===== src/rtl/uart_port_fifo_bridge_if.sv =====
// PicoBlaze port bus between the strobe decoder (master) and the UART buffer (slave).
interface uart_port_fifo_bridge_if;
    logic [7:0] port_id;
    logic       rd_strb;
    logic       wr_strb;
    logic [7:0] port_out_data;
    logic [7:0] port_in_data;

    modport master (
        output port_id, rd_strb, wr_strb, port_out_data,
        input  port_in_data
    );

    modport slave (
        input  port_id, rd_strb, wr_strb, port_out_data,
        output port_in_data
    );
endinterface


===== src/rtl/uart_port_fifo_bridge.sv =====
// Port-mapped UART buffer: RX/TX FIFOs, sticky error capture, control register,
// level interrupt and an automatic TX drain engine feeding the TxEngine.
module uart_port_fifo_bridge #(
    parameter int unsigned DEPTH_LOG2 = 4,
    parameter logic [7:0]  BASE_ADDR  = 8'h00,
    parameter int unsigned RX_THRESH  = 1
) (
    input  logic                     Clk,
    input  logic                     Rst,
    uart_port_fifo_bridge_if.slave   pb,
    input  logic [7:0]               rx_data,
    input  logic                     rx_valid,
    input  logic                     p_err,
    input  logic                     frm_err,
    input  logic                     ov_err,
    input  logic                     tx_rdy,
    output logic                     tx_start,
    output logic [7:0]               tx_data,
    output logic                     irq
);
    localparam int unsigned DEPTH = 1 << DEPTH_LOG2;
    localparam int unsigned CNT_W = DEPTH_LOG2 + 1;

    typedef logic [DEPTH_LOG2-1:0] ptr_t;
    typedef logic [CNT_W-1:0]      cnt_t;
    typedef enum logic [1:0] {ST_IDLE, ST_START, ST_WAIT_LOW, ST_WAIT_HIGH} state_t;

    logic [7:0] rx_mem [DEPTH];
    logic [7:0] tx_mem [DEPTH];
    ptr_t       rx_wr_ptr, rx_rd_ptr, tx_wr_ptr, tx_rd_ptr;
    cnt_t       rx_count, tx_count;
    logic       p_sticky, frm_sticky, ov_sticky, fovf_sticky;
    logic       rx_irq_en, tx_irq_en;
    state_t     state, state_nxt;
    logic       tx_pop;

    // Address decode relative to the base of the four-port window.
    logic [7:0] offs;
    logic       sel0, sel1, sel2, sel3;
    assign offs = pb.port_id - BASE_ADDR;
    assign sel0 = (offs == 8'd0);
    assign sel1 = (offs == 8'd1);
    assign sel2 = (offs == 8'd2);
    assign sel3 = (offs == 8'd3);

    logic rx_empty, rx_full, tx_empty, tx_full;
    assign rx_empty = (rx_count == '0);
    assign rx_full  = (rx_count == cnt_t'(DEPTH));
    assign tx_empty = (tx_count == '0);
    assign tx_full  = (tx_count == cnt_t'(DEPTH));

    logic ctrl_wr, rx_flush, tx_flush, err_clr;
    assign ctrl_wr  = pb.wr_strb & sel2;
    assign rx_flush = ctrl_wr & pb.port_out_data[0];
    assign tx_flush = ctrl_wr & pb.port_out_data[1];
    assign err_clr  = pb.rd_strb & sel2;

    // A pop on a full FIFO frees the slot for a same-cycle push.
    logic rx_pop, rx_push, rx_ovf, tx_wr, tx_push, tx_ovf;
    assign rx_pop  = pb.rd_strb & sel1 & ~rx_empty;
    assign rx_push = rx_valid & (~rx_full | rx_pop);
    assign rx_ovf  = rx_valid & rx_full & ~rx_pop & ~rx_flush;
    assign tx_wr   = pb.wr_strb & sel1;
    assign tx_push = tx_wr & (~tx_full | tx_pop);
    assign tx_ovf  = tx_wr & tx_full & ~tx_pop & ~tx_flush;

    always_ff @(posedge Clk) begin
        if (rx_push) rx_mem[rx_wr_ptr] <= rx_data;
        if (tx_push) tx_mem[tx_wr_ptr] <= pb.port_out_data;
    end

    always_ff @(posedge Clk or posedge Rst) begin
        if (Rst) begin
            rx_wr_ptr <= '0;
            rx_rd_ptr <= '0;
            rx_count  <= '0;
        end else if (rx_flush) begin
            rx_wr_ptr <= '0;
            rx_rd_ptr <= '0;
            rx_count  <= '0;
        end else begin
            if (rx_push) rx_wr_ptr <= rx_wr_ptr + ptr_t'(1);
            if (rx_pop)  rx_rd_ptr <= rx_rd_ptr + ptr_t'(1);
            if (rx_push & ~rx_pop)      rx_count <= rx_count + cnt_t'(1);
            else if (~rx_push & rx_pop) rx_count <= rx_count - cnt_t'(1);
        end
    end

    always_ff @(posedge Clk or posedge Rst) begin
        if (Rst) begin
            tx_wr_ptr <= '0;
            tx_rd_ptr <= '0;
            tx_count  <= '0;
        end else if (tx_flush) begin
            tx_wr_ptr <= '0;
            tx_rd_ptr <= '0;
            tx_count  <= '0;
        end else begin
            if (tx_push) tx_wr_ptr <= tx_wr_ptr + ptr_t'(1);
            if (tx_pop)  tx_rd_ptr <= tx_rd_ptr + ptr_t'(1);
            if (tx_push & ~tx_pop)      tx_count <= tx_count + cnt_t'(1);
            else if (~tx_push & tx_pop) tx_count <= tx_count - cnt_t'(1);
        end
    end

    // Sticky errors and control; a same-cycle set beats the read-clear.
    always_ff @(posedge Clk or posedge Rst) begin
        if (Rst) begin
            p_sticky    <= 1'b0;
            frm_sticky  <= 1'b0;
            ov_sticky   <= 1'b0;
            fovf_sticky <= 1'b0;
            rx_irq_en   <= 1'b0;
            tx_irq_en   <= 1'b0;
        end else begin
            p_sticky    <= (p_sticky    & ~err_clr) | p_err;
            frm_sticky  <= (frm_sticky  & ~err_clr) | frm_err;
            ov_sticky   <= (ov_sticky   & ~err_clr) | ov_err;
            fovf_sticky <= (fovf_sticky & ~err_clr) | rx_ovf | tx_ovf;
            if (ctrl_wr) begin
                rx_irq_en <= pb.port_out_data[2];
                tx_irq_en <= pb.port_out_data[3];
            end
        end
    end

    logic [7:0] status;
    assign status = {fovf_sticky, ov_sticky, frm_sticky, p_sticky,
                     tx_empty, rx_full, ~tx_full, ~rx_empty};

    always_comb begin
        pb.port_in_data = 8'h00;
        if (sel0)      pb.port_in_data = status;
        else if (sel1) pb.port_in_data = rx_empty ? 8'h00 : rx_mem[rx_rd_ptr];
        else if (sel2) pb.port_in_data = {4'b0, fovf_sticky, ov_sticky, frm_sticky, p_sticky};
        else if (sel3) pb.port_in_data = 8'(rx_count);
    end

    always_ff @(posedge Clk or posedge Rst) begin
        if (Rst) state <= ST_IDLE;
        else     state <= state_nxt;
    end

    // Drain engine: hand one byte per TxEngine busy/idle round trip.
    always_comb begin
        state_nxt = state;
        tx_pop    = 1'b0;
        case (state)
            ST_IDLE: begin
                if (~tx_empty & tx_rdy & ~tx_flush) begin
                    tx_pop    = 1'b1;
                    state_nxt = ST_START;
                end
            end
            ST_START:     state_nxt = ST_WAIT_LOW;
            ST_WAIT_LOW:  if (~tx_rdy) state_nxt = ST_WAIT_HIGH;
            ST_WAIT_HIGH: if (tx_rdy)  state_nxt = ST_IDLE;
            default:      state_nxt = ST_IDLE;
        endcase
    end

    always_ff @(posedge Clk or posedge Rst) begin
        if (Rst) begin
            tx_start <= 1'b0;
            tx_data  <= 8'h00;
            irq      <= 1'b0;
        end else begin
            tx_start <= (state_nxt == ST_START);
            if (tx_pop) tx_data <= tx_mem[tx_rd_ptr];
            irq <= (rx_irq_en & (rx_count >= cnt_t'(RX_THRESH)))
                 | (tx_irq_en & tx_empty & (state == ST_IDLE));
        end
    end
endmodule


===== src/flat_wrapper.sv =====
// flat-port wrapper written by rule: the top's interface ports become plain ports
module uart_port_fifo_bridge_flat 
#(
    parameter int unsigned DEPTH_LOG2 = 4,
    parameter logic [7:0]  BASE_ADDR  = 8'h00,
    parameter int unsigned RX_THRESH  = 1
)
  (Clk, Rst, rx_data, rx_valid, p_err, frm_err, ov_err, tx_rdy, tx_start, tx_data, irq, pb_port_id, pb_rd_strb, pb_wr_strb, pb_port_out_data, pb_port_in_data);
  uart_port_fifo_bridge_if pb_i ();
  input  logic Clk;
  input  logic Rst;
  input  logic [7:0] rx_data;
  input  logic rx_valid;
  input  logic p_err;
  input  logic frm_err;
  input  logic ov_err;
  input  logic tx_rdy;
  output logic tx_start;
  output logic [7:0] tx_data;
  output logic irq;
  input wire logic [$bits(pb_i.port_id)-1:0] pb_port_id;
  input wire logic [$bits(pb_i.rd_strb)-1:0] pb_rd_strb;
  input wire logic [$bits(pb_i.wr_strb)-1:0] pb_wr_strb;
  input wire logic [$bits(pb_i.port_out_data)-1:0] pb_port_out_data;
  output wire logic [$bits(pb_i.port_in_data)-1:0] pb_port_in_data;
  assign pb_i.port_id = pb_port_id;
  assign pb_i.rd_strb = pb_rd_strb;
  assign pb_i.wr_strb = pb_wr_strb;
  assign pb_i.port_out_data = pb_port_out_data;
  assign pb_port_in_data = pb_i.port_in_data;
  uart_port_fifo_bridge #(.DEPTH_LOG2(DEPTH_LOG2), .BASE_ADDR(BASE_ADDR), .RX_THRESH(RX_THRESH)) u_core (.Clk(Clk), .Rst(Rst), .pb(pb_i), .rx_data(rx_data), .rx_valid(rx_valid), .p_err(p_err), .frm_err(frm_err), .ov_err(ov_err), .tx_rdy(tx_rdy), .tx_start(tx_start), .tx_data(tx_data), .irq(irq));
endmodule

===== config.mk =====
export PLATFORM = ihp-sg13g2
export DESIGN_NAME = uart_port_fifo_bridge_flat
export DESIGN_NICKNAME = d
export VERILOG_FILES = /design/src/rtl/uart_port_fifo_bridge_if.sv /design/src/rtl/uart_port_fifo_bridge.sv /design/src/flat_wrapper.sv
export SDC_FILE = /design/constraint.sdc
export NUM_CORES = 1
export LEC_CHECK = 0
export ABC_CLOCK_PERIOD_IN_PS = 4500
export BUFFER_PORTS_ARGS = -buffer_cell sg13g2_buf_2
export CORE_MARGIN = 18
export CORE_UTILIZATION = 30
export DETAILED_ROUTE_END_ITERATION = 6
export PLACE_DENSITY = 0.42
export SLEW_MARGIN = 40
export SYNTH_ARGS = -nofsm -noshare
export SYNTH_HDL_FRONTEND = slang
export SYNTH_SLANG_ARGS = --single-unit

===== constraint.sdc =====
create_clock -name Clk -period 4.5 [get_ports Clk]
set_clock_uncertainty 0.2 [all_clocks]
set_input_delay 0.45 -clock Clk [delete_from_list [all_inputs] [get_ports Clk]]
set_output_delay 0.45 -clock Clk [all_outputs]
set_load 0.02 [all_outputs]

* Yosys cells after proc, flatten, opt, wreduce, memory -nomap -nowiden
Memories as Yosys holds them, arrays and structs flattened. A register that Yosys moved wholly into a read port is not among the register bits.
Cells that the tools add are included.
Widths: inputs -> output; s select.
** Storage, ports and cells
- RAM bits :: 256
- Memories :: 2
- Flip-flop bits (word level) :: 36
** Operators by class
- Order comparisons :: 1
- Eq/ne operators :: 9
- Reductions and logical operators :: 10
- Mux-type cells :: 29
- Add/sub/neg operators :: 8
- Bitwise logic cells :: 47
** Memories
- u_core.rx_mem :: words 16, width 8, read ports 1, clocked after memory_dff 0, write ports 1, RTL line uart_port_fifo_bridge.sv:28 : logic [7:0] rx_mem [DEPTH];
- u_core.tx_mem :: words 16, width 8, read ports 1, clocked after memory_dff 1, write ports 1, RTL line uart_port_fifo_bridge.sv:29 : logic [7:0] tx_mem [DEPTH];
** Operator list (count)
- $mux 5 :: 7
- $mux 4 :: 8
- $mux 8 :: 4
- $and 1x1->1 :: 28
- $add 4x1->4 const B :: 4
- $eq 8x2->1 const B :: 2
- $not 1->1 :: 11
- $add 5x1->5 const B :: 2
- $eq 5x5->1 const B :: 2
- $logic_not 5->1 :: 2
- $sub 5x1->5 const B :: 2
- $eq 8x1->1 const B :: 1
- $logic_not 8->1 :: 1
- $or 1x1->1 :: 8
- $pmux 2 s4 :: 1
- $reduce_bool 2->1 :: 4
- $mux 1 :: 6
- $mux 2 :: 3
- $reduce_bool 3->1 :: 2
- $ge 5x1->1 const B :: 1
- $eq 2x1->1 const B :: 2
- $eq 2x2->1 const B :: 2
- $logic_not 2->1 :: 1

* Longest topological paths before layout
Gate-level depths: netlist of the first run.
- Word-level depth :: 14
- Mapped depth :: 11
- Depth with buffers taken out :: 6

* Least setup slack after synthesis of the first run
OpenSTA, ideal clock, no wires.
- Path type :: register to output
- Start point :: register u_core.rx_rd_ptr[2]
- End point :: output port pb_port_in_data[5]
- Slack :: 2.531 ns
- Path buffers :: 2
- Stages on the path, launching flop included :: 7
- Arrival time :: 1.319 ns
- Cells stage by stage :: dfrbpq_1 buf_1 buf_1 mux4_1 mux4_1 a22oi_1 inv_1
** Between the ends
- Word-level cells in the longest chain between the ends :: 4
** RTL lines
- start, declared :: RTL line uart_port_fifo_bridge.sv:30 : ptr_t rx_wr_ptr, rx_rd_ptr, tx_wr_ptr, tx_rd_ptr;
- start signal, assigned :: RTL line uart_port_fifo_bridge.sv:83 : if (rx_pop) rx_rd_ptr <= rx_rd_ptr + ptr_t'(1);
- $mem_v2 16x8
- $mux 8 (2 in a row) :: RTL line uart_port_fifo_bridge.sv:134 : else if (sel1) pb.port_in_data = rx_empty ? 8'h00 : rx_mem[rx_rd_ptr];
- $mux 8 :: RTL line uart_port_fifo_bridge.sv:133 : if (sel0) pb.port_in_data = status;
- end, declared :: RTL line flat_wrapper.sv:25 : output wire logic [$bits(pb_i.port_in_data)-1:0] pb_port_in_data;
Every way passes these cells.

* Final worst setup path of the first run
- Start point :: register u_core.rx_rd_ptr[2]
- End point :: output port pb_port_in_data[6]
The elaborated chain is that of the path after synthesis.

==> impl_metrics.sql, run 1 <==
INSERT INTO impl_metrics (metric_group, metric, value, unit) VALUES
('status', 'run_status', 'complete, no violations', ''),
('yosys', 'synth.top_cell.area_share', '56.1', '%'),
('floorplan', 'std_cell_rows', '77', ''),
('yosys', 'post_synth.cell_area_avg', '25.0', 'um2'),
('worst_setup_path', 'crit_path_max_incr_delay', '400', 'ps'),
('power', 'design_power_total', '8.58', 'mW'),
('grt', 'pin_count_of_the_biggest_net_entering_global_routing', '9', ''),
('place', 'io_buffer_count', '50', ''),
('sta', 'timing.fmax', '350', 'MHz'),
('detailed_routing', 'final_antenna_net_count', '0', ''),
('cts', 'post_cts.resized_instances', '0', ''),
('detailed_routing', 'drt-wirelength-per-cell', '37.1', 'um'),
('sta', 'grt_setup_unrepaired', 'no', ''),
('worst_setup_path', 'worst-r2r-setup-slack', '1970', 'ps'),
('worst_setup_path', 'timing.critical_path.fanout_max', '8', ''),
('cts', 'tritoncts', 'built', ''),
('yosys', 'synth_flop_cell', 'sg13g2_dfrbpq_1', ''),
('cts', 'cts_setup_buffers', '0', ''),
('detailed_routing', 'viasPerCell', '6.11', ''),
('place', 'placed_cells_incl_taps', '1315', ''),
('sta', 'setup-violations-final', '0', ''),
('worst_setup_path', 'critical_path.startpoint_type', 'flip-flop', ''),
('detailed_routing', 'drt_first_pass_iters', '4', ''),
('sta', 'timing.max_slew.rel_slack', '60.6', '%'),
('yosys', 'synth_warnings', '1', ''),
('layout', 'multi_input_area', '0.0103', 'mm2'),
('worst_setup_path', 'total_number_of_cells_along_the_worst_setup_path', '8', ''),
('detailed_routing', 'totalWireLength', '50700', 'um'),
('layout', 'mostFrequentLayoutCells', '300 x sg13g2_dfrbpq_1, 279 x sg13g2_mux2_1, 256 x sg13g2_tiehi', ''),
('floorplan', 'number_of_well_taps', '0', ''),
('sta', 'worst_hold_slack', '79.4', 'ps'),
('detailed_routing', 'drt_iter0_markers', '256', ''),
('sta', 'tightest_pin_transition', '989', 'ps'),
('yosys', 'synth.area.top_cells', 'sg13g2_dfrbpq_1 56%, sg13g2_mux2_1 19%, sg13g2_mux4_1 10%', ''),
('worst_setup_path', 'worstReg2RegStart', 'u_core.state[1]', ''),
('cts', 'cts.hold.buffers_added', '0', ''),
('cts', 'worst_skew_pair.late_latency', '270', 'ps'),
('worst_setup_path', 'timing.critical_path.to_type', 'output port', ''),
('power', 'vdd_drop_max', '2.22', 'mV'),
('sta', 'fanout_violations', '0', ''),
('floorplan', 'top_level_ports', '51', ''),
('yosys', 'post_synth_instance_area', '0.0262', 'mm2'),
('worst_setup_path', 'critPathArrivalTime', '2210', 'ps'),
('floorplan', 'floorplan.die.width', '331', 'um'),
('yosys', 'yosys_cell_types', '38', ''),
('floorplan', 'initial_core_util', '30.5', '%'),
('yosys', 'yosys_register_bits', '300', ''),
('sta', 'final-max-slew-violation-count', '0', ''),
('place', 'place_congestion', '0.455', ''),
('cts', 'clk_path_buf_depth', '3', ''),
('worst_setup_path', 'crit_family', 'buffers and inverters', ''),
('worst_setup_path', 'cp.buffers_inverters', '3', ''),
('sta', 'min_period_over_period', '63.5', '%'),
('yosys', 'postSynthCellCount', '1045', ''),
('worst_setup_path', 'timing.critical_path.from', 'u_core.rx_rd_ptr[2]', ''),
('floorplan', 'die-height', '331', 'um'),
('grt', 'grt_usage', '6.06', '%'),
('hold_path', 'whs_path_depth', '2', ''),
('sta', 'hold_violations', '0', ''),
('cts', 'clk_transition_reported_paths', '30', 'ps'),
('floorplan', 'core', '0.0858', 'mm2'),
('worst_setup_path', 'r2r_end', 'u_core.tx_mem[9][1]', ''),
('layout', 'mostFrequentLayoutCell', 'sg13g2_dfrbpq_1', ''),
('worst_setup_path', 'crit_path_top_delay_cell', 'sg13g2_dfrbpq_1', ''),
('job', 'max_cap_violations', '0', ''),
('detailed_routing', 'vias', '8334', ''),
('yosys', 'synth_seq_area_share', '56.1', '%'),
('worst_setup_path', 'timing.critical_path.required', '3850', 'ps'),
('layout', 'ff_latch_area', '0.0147', 'mm2'),
('grt', 'grt_pass1_wl', '75000', 'um'),
('cts', 'clk_root_buffer_cell', 'sg13g2_buf_16', '');
## cells by family after synthesis
kind of cell | share of synthesized area (%)
other | 0.0277
multiplexers | 29.4
flip-flops | 56.1
AO/OA/AOI/OAI | 2.70
XOR/XNOR | 1.05
AND/OR/NAND/NOR | 6.10
buffers and inverters | 4.58
## layer usage
layer | up-vias | GRT usage [%] | part of all wire, % | wire length [um]
Metal1 | 4451 | - | - | -
Metal3 | 22 | 10.9 | 49 | 24900
Metal5 | - | 0 | 0 | 0
Metal2 | 3861 | 13.6 | 51 | 25600
Metal4 | 0 | 0 | 0.39 | 199
## worst register-to-register path, stage delays in order (launching register included)
cell and delay (ps):
sg13g2_dfrbpq_1 190, sg13g2_nor2_2 120, sg13g2_nand2_2 80, sg13g2_o21ai_1 320
sg13g2_nand4_1 330, sg13g2_nor3_1 840, sg13g2_mux2_1 310
## synth_stat cells (15+ instances only)
cell and count:
sg13g2_buf_2 32, sg13g2_a22oi_1 15, sg13g2_o21ai_1 26, sg13g2_nor2_1 45, sg13g2_dfrbpq_1 300, sg13g2_buf_4 17, sg13g2_buf_1 67, sg13g2_mux4_1 69
sg13g2_nand2_1 24, sg13g2_a21oi_1 19, sg13g2_nand3_1 15, sg13g2_inv_1 15, sg13g2_mux2_1 279
## state kept, by name, indices dropped and copies added (netlist names), 2 cells and up
register,flops
u_core.rx_rd_ptr,4
u_core.rx_mem,128
u_core.rx_count,5
u_core.tx_data,8
u_core.tx_count,5
u_core.tx_mem,128
u_core.rx_wr_ptr,4
u_core.tx_wr_ptr,4
u_core.tx_rd_ptr,4
u_core.state,2
## metrics by stage
stage	worst slack [ps]	util, %	cell area, um2
after detailed placement	1430	32.6	28000
after global routing	1380	35.2	30200
after global placement	1460	32.6	28000
after CTS	1520	35.2	30200
final	1640	35.2	30200
after floorplan	2530	-	28000
## where the power goes
group	switching, mW	internal [mW]
Combinational	0.530	0.858
Clock	0.842	1.59
Sequential	0.262	4.50
## how the worst min path moves through the flow
stage,slack (ps),start,end
5_1_grt,80,ov_err,u_core.ov_sticky
6_report,80,u_core.tx_data[0],u_core.tx_data[0]
2_1_floorplan,70,u_core.tx_irq_en,u_core.irq
3_3_place_gp,70,u_core.tx_data[4],u_core.tx_data[4]
3_5_place_dp,80,u_core.tx_data[0],u_core.tx_data[0]
4_1_cts,80,u_core.tx_data[0],u_core.tx_data[0]
## final cells by class
cell class | instances | share of cell area (%)
tie cells | 256 | 6.15
clock inverters | 1 | 0.0360
flip-flops and latches | 300 | 48.6
repair buffers | 135 | 3.55
multi-input cells | 609 | 34.0
clock buffers | 49 | 7.36
inverters | 15 | 0.270
Note: power is estimated with default switching activity, not from simulation.
==> run 2: changes to the inputs <==
--- a/config.mk
+++ b/config.mk
@@ -5,12 +5,12 @@
 export SDC_FILE = /design/constraint.sdc
 export NUM_CORES = 1
 export LEC_CHECK = 0
-export ABC_CLOCK_PERIOD_IN_PS = 4500
+export ABC_CLOCK_PERIOD_IN_PS = 2400
 export BUFFER_PORTS_ARGS = -buffer_cell sg13g2_buf_2
 export CORE_MARGIN = 18
 export CORE_UTILIZATION = 30
 export DETAILED_ROUTE_END_ITERATION = 6
-export PLACE_DENSITY = 0.42
+export PLACE_DENSITY = 0.44
 export SLEW_MARGIN = 40
 export SYNTH_ARGS = -nofsm -noshare
 export SYNTH_HDL_FRONTEND = slang
==> constraint.sdc (replaced) <==
create_clock -name Clk -period 2.4 [get_ports Clk]
set_clock_uncertainty 0.2 [all_clocks]
set_input_delay 0.24 -clock Clk [delete_from_list [all_inputs] [get_ports Clk]]
set_output_delay 0.24 -clock Clk [all_outputs]
set_load 0.02 [all_outputs]
==> run 2 against run 1 <==
  * Worst hold slack improved by 2.4 ps
  * First-iteration DRC count increased by 7.8%
  * Total power increased by 88%
  * Combinational power increased by 87%
  * Clock-buffer cell count unchanged
  * Clock power increased by 87%
  * Sequential power increased by 88%
  * Global-route usage about the same
  * Wire length increased by 0.56%
  * Non-clock buffer count increased by 62
  * Critical path depth decreased by 2
  * Die area unchanged
==> impl_metrics.sql, run 2 (synthesis gave the netlist of run 1 again) <==
INSERT INTO impl_metrics (metric_group, metric, value, unit) VALUES
('status', 'run_status', 'complete, no violations', ''),
('grt', 'pin_count_of_the_biggest_net_entering_global_routing', '9', ''),
('worst_setup_path', 'worstReg2RegStart', 'u_core.rx_count[0]', ''),
('detailed_routing', 'vias', '8561', ''),
('sta', 'tightest_pin_transition', '538', 'ps'),
('sta', 'grt_setup_unrepaired', 'no', ''),
('power', 'leakagePower', '3620', 'nW'),
('sta', 'setup-violations-final', '0', ''),
('worst_setup_path', 'timing.critical_path.to_type', 'output port', ''),
('place', 'dpl.hpwl', '37300', 'um'),
('power', 'design_power_total', '16.1', 'mW'),
('floorplan', 'core', '0.0858', 'mm2'),
('grt', 'grt-ovfl-total', '0', ''),
('sta', 'timing.max_slew.rel_slack', '78.6', '%'),
('detailed_routing', 'totalWireLength', '50900', 'um'),
('detailed_routing', 'drt-wirelength-per-cell', '35.7', 'um'),
('layout', 'mostFrequentLayoutCell', 'sg13g2_dfrbpq_1', ''),
('place', 'pre_cts_ws', '134', 'ps'),
('place', 'io_buffer_count', '50', ''),
('cts', 'clk_path_buf_depth', '3', ''),
('cts', 'cts_setup_buffers', '0', ''),
('worst_setup_path', 'type_of_the_worst_setup_path', 'reg2out', ''),
('power', 'vdd_drop_max', '5.76', 'mV'),
('layout', 'fillers', '5224', ''),
('floorplan', 'number_of_well_taps', '0', ''),
('cts', 'tritoncts', 'built', ''),
('floorplan', 'die_ar', '0.110', 'mm2'),
('layout', 'multi_input_area', '0.0103', 'mm2'),
('hold_path', 'whs_path_depth', '2', ''),
('cts', 'ctsHtreeMaxLevel', '3', ''),
('sta', 'finalCriticalPeriod', '2190', 'ps'),
('worst_setup_path', 'timing.critical_path.fanout_max', '8', ''),
('worst_setup_path', 'critical_path.startpoint_type', 'flip-flop', ''),
('floorplan', 'initial_core_util', '30.5', '%'),
('worst_setup_path', 'critPathArrivalTime', '1750', 'ps'),
('layout', 'synthToLayoutAreaGrowth', '18.3', '%'),
('floorplan', 'std_cell_rows', '77', ''),
('grt', 'grt_pass1_wl', '75900', 'um'),
('place', 'placed_cells_incl_taps', '1360', ''),
('floorplan', 'die-height', '331', 'um'),
('floorplan', 'floorplan.die.width', '331', 'um'),
('layout', 'drive_gt1_share', '9.81', '%'),
('detailed_routing', 'drt_first_pass_iters', '4', ''),
('sta', 'fin_setup_tns', '0', 'ps'),
('grt', 'antenna_found_initial', '0', ''),
('job', 'max_cap_violations', '0', ''),
('hold_path', 'worstHoldEndpoint', 'u_core.tx_data[0]', ''),
('layout', 'ff_latch_area', '0.0147', 'mm2'),
('layout', 'finish.cell_count_without_fillers', '1427', ''),
('floorplan', 'top_level_ports', '51', ''),
('layout', 'mostFrequentLayoutCells', '299 x sg13g2_dfrbpq_1, 279 x sg13g2_mux2_1, 256 x sg13g2_tiehi', ''),
('grt', 'first_global_vias', '9663', ''),
('cts', 'clk_transition_reported_paths', '30', 'ps'),
('place', 'place_congestion', '0.453', ''),
('sta', 'finalWorstSetupSlack', '207', 'ps'),
('layout', 'fin_nets', '1459', ''),
('sta', 'fanout_violations', '0', ''),
('layout', 'layout_top_registers', 'u_core.rx_mem (128), u_core.tx_mem (128), u_core.tx_data (8)', ''),
('sta', 'min_period_over_period', '91.4', '%'),
('sta', 'final-max-slew-violation-count', '0', ''),
('sta', 'timing.fmax', '456', 'MHz'),
('grt', 'grt_usage', '6.08', '%'),
('cts', 'worst_skew_pair.late_latency', '270', 'ps'),
('detailed_routing', 'final_antenna_net_count', '0', ''),
('detailed_routing', 'drt_iter0_markers', '276', ''),
('sta', 'hold_violations', '0', ''),
('layout', 'n_antenna_cell', '0', ''),
('cts', 'clk_root_buffer_cell', 'sg13g2_buf_16', ''),
('cts', 'cts_inserted_buffers', '47', ''),
('worst_setup_path', 'worst-r2r-setup-slack', '440', 'ps'),
('detailed_routing', 'viasPerCell', '6.00', ''),
('power', 'power-per-cell-area', '521', 'mW/mm2'),
('hold_path', 'hold_path_class', 'reg2reg', ''),
('cts', 'cts.sinks', '300', ''),
('worst_setup_path', 'r2r_end', 'u_core.rx_mem[7][4]', ''),
('hold_path', 'min_from', 'u_core.tx_data[0]', ''),
('detailed_routing', 'drcViolationCount', '0', ''),
('worst_setup_path', 'r2r_cells', '7', ''),
('worst_setup_path', 'timing.critical_path.required', '1960', 'ps');
-- run 2: cell count changes in the layout (fill, tap and decap cells not counted) --
| cell | delta |
|---|---|
| sg13g2_dlygate4sd3_1 | +17 |
| sg13g2_buf_4 | +3 |
| sg13g2_dfrbpq_1 | -1 |
| sg13g2_buf_2 | +20 |
| sg13g2_buf_8 | +5 |
| sg13g2_buf_1 | +17 |
| sg13g2_dfrbpq_2 | +1 |
-- run 2: worst max-delay path, cell delays in order, from the launching register on --
cell and delay, ps:
sg13g2_dfrbpq_1 330, sg13g2_buf_1 360, sg13g2_mux4_1 220, sg13g2_mux4_1 270
sg13g2_a22oi_1 150, sg13g2_inv_1 50, sg13g2_buf_2 100
-- run 2: metal layers --
metal	up-vias	wire (um)	GRT usage, %
Metal5	-	88	0
Metal4	4	217	0
Metal3	35	24700	10.8
Metal2	3925	26000	13.7
Metal1	4597	-	-
-- run 2: layout make-up --
class                      instances  share of cell area, %
sequential                       300                   47.5
tie                              256                   6.00
clock buffer                      49                   7.18
inverter                          15                  0.264
multi-input combinational        609                   33.2
timing repair buffer             197                   5.87
clock inverter                     1                 0.0352
-- run 2: worst max-delay path by stage --
stage	slack, ps	end	cells past startpoint	from
6_report	210	pb_port_in_data[5]	6	u_core.rx_rd_ptr[0]
5_1_grt	30	pb_port_in_data[5]	6	u_core.rx_rd_ptr[0]
4_1_cts	70	pb_port_in_data[6]	7	u_core.rx_rd_ptr[2]
3_5_place_dp	130	u_core.rx_mem[1][5]	8	pb_port_id[6]
3_3_place_gp	140	u_core.rx_mem[15][6]	8	pb_port_id[6]
2_1_floorplan	640	pb_port_in_data[5]	6	u_core.rx_rd_ptr[2]
-- run 2: where the power goes --
part           switching [mW]  internal [mW]
clock network            1.57           2.97
logic                   0.959           1.64
registers               0.535           8.44
total                    3.07           13.1
-- run 2: through the flow --
step / instance area [um2] / utilization, % / hold slack [ps]
detailed placement: 28400 / 33.2 / 76.7
global route: 31000 / 36.1 / 84.4
finish: 31000 / 36.1 / 81.8
CTS: 31000 / 36.1 / 55.5
global placement: 28400 / 33.2 / 77.0
floorplan: 28000 / - / 66.4
-- run 2: what timing repair did --
| item | CTS | global route |
|---|---|---|
| resized for setup | 0 | 1 |
| endpoints found under the setup margin | 0 | 1 |
| endpoints found under the hold margin | 31 | 0 |
| hold buffers | 17 | 0 |
